**src/rtl/param_fifo.sv**
```systemverilog
// Parametrised synchronous FIFO for the SSP data path: occupancy count, almost-full/empty flags, sticky error flags.
// Define PARAM_FIFO_FWFT_EN for a first-word fall-through read port; the default build has a registered read.
module param_fifo #(
    parameter int WIDTH    = 8,
    parameter int DEPTH    = 4,
    parameter int AF_LEVEL = DEPTH - 1,
    parameter int AE_LEVEL = 1
) (
    input  logic                     pclk,
    input  logic                     clear,
    input  logic                     en,
    input  logic                     wrReq,
    input  logic [WIDTH-1:0]         wordIn,
    input  logic                     rdReq,
    output logic [WIDTH-1:0]         wordOut,
    output logic [$clog2(DEPTH):0]   count,
    output logic                     full,
    output logic                     empty,
    output logic                     almostFull,
    output logic                     almostEmpty,
    output logic                     overflow,
    output logic                     underflow,
    input  logic                     intrClr,
    output logic                     intr
);

    localparam int AW = $clog2(DEPTH);
    localparam int CW = AW + 1;

    logic [WIDTH-1:0] mem_q [DEPTH];
    logic [WIDTH-1:0] mem_d [DEPTH];
    logic [AW-1:0]    wp_q, wp_d;
    logic [AW-1:0]    rp_q, rp_d;
    logic [CW-1:0]    count_q, count_d;
    logic             ovf_q, ovf_d;
    logic             unf_q, unf_d;
    logic             wr_acc, rd_acc;

    assign count       = count_q;
    assign full        = (count_q == CW'(DEPTH));
    assign empty       = (count_q == '0);
    assign almostFull  = (count_q >= CW'(AF_LEVEL));
    assign almostEmpty = (count_q <= CW'(AE_LEVEL));
    assign overflow    = ovf_q;
    assign underflow   = unf_q;
    assign intr        = ovf_q | unf_q;

    // NOTE: every always_comb target gets a default before any branch, so no path leaves it unassigned and no latch is inferred.
    always_comb begin
        rd_acc  = en && rdReq && !empty;
        wr_acc  = en && wrReq && (!full || rd_acc);
        mem_d   = mem_q;
        wp_d    = wp_q;
        rp_d    = rp_q;
        ovf_d   = ovf_q;
        unf_d   = unf_q;
        count_d = count_q + CW'(wr_acc) - CW'(rd_acc);

        if (wr_acc) begin
            mem_d[wp_q] = wordIn;
            wp_d        = wp_q + AW'(1);
        end
        if (rd_acc) begin
            rp_d = rp_q + AW'(1);
        end

        // A new error in the same cycle as intrClr must survive, so the set comes last.
        if (en && intrClr) begin
            ovf_d = 1'b0;
            unf_d = 1'b0;
        end
        if (en && wrReq && !wr_acc) ovf_d = 1'b1;
        if (en && rdReq && !rd_acc) unf_d = 1'b1;
    end

    // NOTE: sequential state is updated only with non-blocking assignments so every flop samples pre-edge values.
    always_ff @(posedge pclk) begin
        if (clear) begin
            wp_q    <= '0;
            rp_q    <= '0;
            count_q <= '0;
            ovf_q   <= 1'b0;
            unf_q   <= 1'b0;
        end else begin
            wp_q    <= wp_d;
            rp_q    <= rp_d;
            count_q <= count_d;
            ovf_q   <= ovf_d;
            unf_q   <= unf_d;
        end
    end

    // NOTE: the storage array has no reset; its contents are don't-care after clear and the pointers gate every read.
    always_ff @(posedge pclk) begin
        mem_q <= mem_d;
    end

`ifdef PARAM_FIFO_FWFT_EN
    assign wordOut = empty ? '0 : mem_q[rp_q];
`else
    logic [WIDTH-1:0] rdata_q, rdata_d;

    always_comb begin
        rdata_d = rd_acc ? mem_q[rp_q] : rdata_q;
    end

    always_ff @(posedge pclk) begin
        if (clear) begin
            rdata_q <= '0;
        end else begin
            rdata_q <= rdata_d;
        end
    end

    assign wordOut = rdata_q;
`endif

endmodule

```
**config.mk**
```make
export PLATFORM = asap7
export DESIGN_NAME = param_fifo
export DESIGN_NICKNAME = d
export VERILOG_FILES = /design/src/rtl/param_fifo.sv
export SDC_FILE = /design/constraint.sdc
export NUM_CORES = 1
export LEC_CHECK = 0
export ABC_CLOCK_PERIOD_IN_PS = 240
export BUFFER_PORTS_ARGS = -buffer_cell BUFx2_ASAP7_75t_R
export CAP_MARGIN = 20
export CORE_MARGIN = 1
export CORE_UTILIZATION = 52
export CORNER = BC
export DETAILED_ROUTE_END_ITERATION = 8
export PLACE_DENSITY = 0.85
export SYNTH_ARGS = -nofsm -noshare
export SYNTH_HDL_FRONTEND = slang
export SYNTH_SLANG_ARGS = --single-unit
```
**constraint.sdc**
```tcl
# times in ps, capacitances in fF
create_clock -name pclk -period 240 [get_ports pclk]
set_input_delay 24 -clock pclk [delete_from_list [all_inputs] [get_ports pclk]]
set_output_delay 24 -clock pclk [all_outputs]
set_load 1 [all_outputs]
```
; Word level (Yosys, flattened, before mapping)
; Index checks and enable logic that the tools add are counted.
[word_totals]
register_bits = 49
output_inout_bits = 18
elab_cells = 48
[op_classes]
add_sub_neg = 4
n_lt_le_gt_ge = 5
eq_ne = 1
muxes = 9
bitwise = 3
reduce_logical = 16
[op_table]
columns = op, count
row1 = bitwise mux 32 bit, 1
row2 = two-way mux 8 bit, 3
row3 = binary-select mux 8 bit (select 2 bit), 1
row4 = demux 8 bit (select 2 bit), 1
row5 = logical AND 1 bit, 8
row6 = >= comparator 3 bit (second input constant), 2
row7 = inverter 2 -> 3 bit, 2
row8 = adder 2 x 1 -> 2 bit (second input constant), 2
row9 = logical NOT 1 bit, 4
row10 = nonzero test 2 bit, 2
row11 = adder 3 x 1 -> 3 bit, 1
row12 = == test 3 bit (second input constant), 1
row13 = >= comparator 3 x 2 -> 1 bit (second input constant), 1
row14 = less-or-equal comparator 3 x 1 -> 1 bit (second input constant), 1
row15 = logical NOT 3 bit, 1
row16 = < comparator 3 x 1 -> 1 bit (second input constant), 1
row17 = two-way mux 1 bit, 3
row18 = subtractor 3 x 1 -> 3 bit, 1
row19 = logical OR 1 bit, 1
row20 = OR 1 bit, 1

; Logic depth before layout (Yosys ltp)
[depth]
depth_word = 8
ltp_mapped = 9

; Least setup slack after synthesis
; Ideal clock, no wire load.
[synth_timing]
kind = register to register
start = register count_q[1] (netlist: count[1])
end = register count_q[2] (netlist: count[2])
arrival_time_ps = 235.4
t_required_ps = 225.0
slack_ps = -10.4
stages_incl_launch_ff = 10
cell_sequence = DFFHQNx1 NAND3x1 BUFx2 AO221x1 NAND2x1 AND2x2 FAx1 XNOR2x2 XNOR2x2 AND2x2
[synth_via]
elab_chain_len = 7
[synth_lines]
columns = item, line
row1 = from (decl), 34  ; logic [CW-1:0] count_q, count_d;
row2 = from (signal assigned), 87  ; count_q <= count_d;
row3 = logical NOT 3 bit, 41  ; assign empty = (count_q == '0);
row4 = logical NOT 1 bit, 50  ; rd_acc = en && rdReq && !empty;
row5 = logical AND 1 bit, 50
row6 = logical OR 1 bit, 51  ; wr_acc = en && wrReq && (!full || rd_acc);
row7 = logical AND 1 bit, 51
row8 = adder 3 x 1 -> 3 bit, 57  ; count_d = count_q + CW'(wr_acc) - CW'(rd_acc);
row9 = subtractor 3 x 1 -> 3 bit (*), 57
; Mark *: on every way between the ends. The rest lies on a longest branch, timed or not.
; A chain may end at the register's enable or synchronous reset.

; Final worst setup path
[layout_timing]
start = register count_q[0] (netlist: count[0])
end = register count_q[2] (netlist: count[2])
; Same word-level chain as after synthesis.

==> impl_metrics.xml <==
<?xml version="1.0" encoding="UTF-8"?>
<metrics>
  <group name="cts">
    <metric name="cts_max_path_buffers" unit="">2</metric>
    <metric name="clockRootBuffer" unit="">BUFx2_ASAP7_75t_R</metric>
    <metric name="cts-buffers-inserted" unit="">5</metric>
    <metric name="tritoncts_clock_tree" unit="">done</metric>
    <metric name="tritoncts_num_sinks" unit="">49</metric>
    <metric name="clk_transition_reported_paths" unit="ps">31</metric>
    <metric name="htree_num_levels" unit="">2</metric>
    <metric name="ctsResizeCount" unit="">0</metric>
    <metric name="clk-insertion-delay-late" unit="ps">43</metric>
  </group>
  <group name="drt">
    <metric name="detail_route.drc_violations" unit="">0</metric>
    <metric name="route.vias.total" unit="">2415</metric>
    <metric name="vias_per_cell" unit="">6.46</metric>
    <metric name="drtAntennaViolNets" unit="">0</metric>
    <metric name="drt_iter0_markers" unit="">58</metric>
    <metric name="first_pass_iters" unit="">4</metric>
    <metric name="drt-total-wl" unit="µm">603</metric>
    <metric name="wl_per_cell" unit="µm">1.61</metric>
  </group>
  <group name="global_route">
    <metric name="grt_max_degree" unit="">35</metric>
    <metric name="gr-total-overflow" unit="">0</metric>
    <metric name="wire_length_of_the_first_global_routing_pass" unit="µm">983</metric>
    <metric name="grt_usage" unit="%">7.59</metric>
    <metric name="grt_pass1_vias" unit="">2256</metric>
  </group>
  <group name="timing">
    <metric name="fin_tns_setup" unit="ps">0</metric>
    <metric name="unrepaired_setup_endpoints_after_global_routing" unit="">no</metric>
    <metric name="slew_violations" unit="">0</metric>
    <metric name="clock.fmax" unit="MHz">4380</metric>
    <metric name="period_utilisation_layout" unit="%">95.0</metric>
    <metric name="setup_ws" unit="ps">11.9</metric>
    <metric name="layout_min_cycle_time" unit="ps">228</metric>
    <metric name="setup_viol" unit="">0</metric>
    <metric name="final_hold_vio_count" unit="">0</metric>
    <metric name="slew-limit-headroom" unit="%">74.6</metric>
    <metric name="worst_slew_pin_slew" unit="ps">81.3</metric>
    <metric name="finClkSkew" unit="ps">5.28</metric>
  </group>
  <group name="place">
    <metric name="dp_worst_setup_slack" unit="ps">6.59</metric>
    <metric name="post-dp-hpwl" unit="µm">434</metric>
    <metric name="place.gp.congestion" unit="">0.546</metric>
    <metric name="buffer_ports.inserted" unit="">31</metric>
    <metric name="dpl-instance-area" unit="µm²">37.4</metric>
  </group>
  <group name="worst_setup_path">
    <metric name="worst_stage_delay_on_the_critical_path" unit="ps">48</metric>
    <metric name="worstPathMaxFanout" unit="">3</metric>
    <metric name="crit_chain" unit="">NAND3x1 -&gt; INVx1 -&gt; OR3x1 -&gt; NAND2x1 -&gt; AND2x2 -&gt; FAx1 -&gt; XNOR2x2 -&gt; XNOR2x2 -&gt; AND2x2</metric>
    <metric name="timing.critical_path.arrival" unit="ps">263</metric>
    <metric name="worstPathRequired" unit="ps">274</metric>
    <metric name="r2r_setup_slack" unit="ps">12</metric>
    <metric name="ff2ff_path_depth" unit="">9</metric>
    <metric name="worstSetupEndpointType" unit="">flip-flop</metric>
    <metric name="cp-endpoint" unit="">count[2]$_SDFF_PP0_</metric>
    <metric name="critical_path.top_delay_family" unit="">simple AND/OR/NAND/NOR gates</metric>
    <metric name="r2r-start" unit="">count[0]$_SDFF_PP0_</metric>
    <metric name="critPathLaunchType" unit="">flip-flop</metric>
    <metric name="crit_type" unit="">flip-flop to flip-flop</metric>
    <metric name="r2r-end" unit="">count[2]$_SDFF_PP0_</metric>
    <metric name="crit_path_start" unit="">count[0]$_SDFF_PP0_</metric>
    <metric name="critical_path_buf_inv_count" unit="">1</metric>
    <metric name="crit_cells" unit="">9</metric>
    <metric name="cpMaxStageDelayCell" unit="">DFFHQNx1_ASAP7_75t_R</metric>
  </group>
  <group name="floorplan">
    <metric name="pin_count" unit="">32</metric>
    <metric name="fp.coreArea" unit="µm²">62.6</metric>
    <metric name="num_rows" unit="">29</metric>
    <metric name="chipWidth" unit="µm">10.0</metric>
    <metric name="area_of_the_die" unit="µm²">101</metric>
    <metric name="floorplan.die.height" unit="µm">10.0</metric>
    <metric name="initial_utilization" unit="%">53.7</metric>
  </group>
  <group name="synth">
    <metric name="synth_simple_gate_area_share" unit="%">23.2</metric>
    <metric name="syn-mean-instance-area" unit="µm²">0.121</metric>
    <metric name="syn_area" unit="µm²">33.6</metric>
    <metric name="synthesized_flop_and_latch_total" unit="">49</metric>
    <metric name="synthXorXnorAreaFrac" unit="%">1.43</metric>
    <metric name="synth_compound_gate_area_share" unit="%">22.9</metric>
    <metric name="yosysUniqueCellTypes" unit="">24</metric>
    <metric name="post_synth_inst_count" unit="">277</metric>
    <metric name="dominant_combinational_cell_family_by_area_after_synthesis" unit="">simple AND/OR/NAND/NOR gates</metric>
    <metric name="syn_nets" unit="">292</metric>
    <metric name="yosys.area_share.adder" unit="%">0.608</metric>
    <metric name="synth_seq_area_share" unit="%">42.5</metric>
    <metric name="synth-warning-count" unit="">1</metric>
  </group>
  <group name="final_layout">
    <metric name="design_area" unit="µm²">38.5</metric>
    <metric name="number_of_nets_in_the_finished_design" unit="">330</metric>
    <metric name="final_core_utilization" unit="%">61.5</metric>
    <metric name="insertedDiodeCount" unit="">0</metric>
    <metric name="area_growth_syn_to_layout" unit="%">14.5</metric>
    <metric name="drive_gt1_share" unit="%">29.4</metric>
  </group>
  <group name="power_and_ir_drop">
    <metric name="p_total" unit="mW">1.04</metric>
    <metric name="irDropWorstVdd" unit="mV">4.85</metric>
    <metric name="static_leakage" unit="nW">24.0</metric>
    <metric name="power_per_cell_area" unit="nW/µm²">27000</metric>
  </group>
  <group name="run">
    <metric name="cap_viol_max_count" unit="">0</metric>
  </group>
  <group name="worst_hold_path">
    <metric name="worst_hold_startpoint" unit="">clear</metric>
    <metric name="worstHoldPathType" unit="">primary input to flip-flop</metric>
    <metric name="whs_path_depth" unit="">3</metric>
  </group>
  <group name="status">
    <metric name="status" unit="">finished, final reports clean</metric>
  </group>
</metrics>
kinds of logic (layout without fill, tap and decap cells):
kind of cell	after synthesis	after routing
fa+ha+maj	1	1
simple gates	86	86
flops	49	49
buf+inv	62	101
xor+xnor	3	3
compound gates	76	76
metal layers:
| layer | routed length, µm | GRT usage [%] |
|---|---|---|
| M4 | 64 | 2.37 |
| M6 | 0 | 0 |
| M3 | 287 | 15.1 |
| M2 | 231 | 16.9 |
| M7 | 0 | 0 |
| M5 | 20 | 2.51 |
repair_timing:
| action | in CTS | in global routing |
|---|---|---|
| endpoints found under the hold margin | 3 | 1 |
| setup endpoints to repair | 0 | 1 |
| setup buffers | 0 | 1 |
| hold buffers | 1 | 1 |
metrics by stage:
stage                     hold slack (ps)  cells
after floorplan                      18.7    277
after global placement               37.2    363
after detailed placement             37.7    363
after CTS                            1.36    372
after global routing                 2.39    374
final                                2.65    374
how the worst min path moves through the flow:
stage / end / slack, ps
finish: wp_q[1]$_SDFFE_PP0P_ / 3
global route: wp_q[1]$_SDFFE_PP0P_ / 2
CTS: overflow$_SDFFE_PP0P_ / 1
detailed placement: wp_q[1]$_SDFFE_PP0P_ / 38
global placement: wp_q[1]$_SDFFE_PP0P_ / 37
floorplan: wp_q[1]$_SDFFE_PP0P_ / 19
registers in the layout, indices dropped and copies added, names as in the netlist:
| signal | cells |
|---|---|
| underflow | 1 |
| wp_q | 2 |
| mem_q | 32 |
| rp_q | 2 |
| overflow | 1 |
| wordOut | 8 |
| count | 3 |
synthesized netlist by cell type (all sizes together):
library cell  number  area share, %
AND2               9            2.5
AND3              30            7.8
AND4               2           0.61
AO21              44             11
AO211              1           0.69
AO221              1           0.43
AOI21              2           0.69
AOI211             2            1.0
BUF               12            2.8
DFFHQN            49             43
FA                 1           0.61
INV               50            6.5
NAND2             23            6.2
NAND3              1           0.48
NOR2               7            2.0
OA21              10            3.0
OA211             16            5.6
OR3               14            3.6
XNOR2              3            1.4
cell usage in the layout (no fill, tap or decap):
cell,synthesis,layout
DFFHQNx2_ASAP7_75t_R,0,1
AOI211x1_ASAP7_75t_R,2,2
AND2x4_ASAP7_75t_R,1,1
AND2x2_ASAP7_75t_R,8,8
AND4x1_ASAP7_75t_R,2,2
AO21x1_ASAP7_75t_R,44,44
NAND3x1_ASAP7_75t_R,1,1
NOR2x1_ASAP7_75t_R,6,6
AND3x1_ASAP7_75t_R,30,30
BUFx12_ASAP7_75t_R,0,1
DFFHQNx1_ASAP7_75t_R,49,48
BUFx2_ASAP7_75t_R,10,38
FAx1_ASAP7_75t_R,1,1
INVx1_ASAP7_75t_R,50,50
BUFx4f_ASAP7_75t_R,1,2
OR3x1_ASAP7_75t_R,14,14
NAND2x2_ASAP7_75t_R,1,1
AOI21x1_ASAP7_75t_R,2,2
OA211x2_ASAP7_75t_R,16,16
AO221x1_ASAP7_75t_R,1,1
AO211x2_ASAP7_75t_R,1,1
NOR2x2_ASAP7_75t_R,1,1
NAND2x1_ASAP7_75t_R,22,22
BUFx3_ASAP7_75t_R,1,10
XNOR2x2_ASAP7_75t_R,3,3
OA21x2_ASAP7_75t_R,10,10
worst min-delay path, cell delays in order:
cell	delay, ps
BUFx2_ASAP7_75t_R	10
BUFx2_ASAP7_75t_R	16
AOI21x1_ASAP7_75t_R	7
area by class of cell:
class	count	area (µm²)
clock buffers	8	0.831
fillers	355	24.1
inverters	50	2.19
multi-input cells	166	16.2
flip-flops and latches	49	14.3
well taps	58	1.69
repair buffers	43	3.28
power by group:
part / switching [mW] / internal (mW) / leakage [nW]
clock: 0.0998 / 0.0767 / 0.620
sequential: 0.0405 / 0.445 / 7.95
combinational: 0.179 / 0.199 / 15.5
Note: power is estimated with default switching activity, not from simulation.
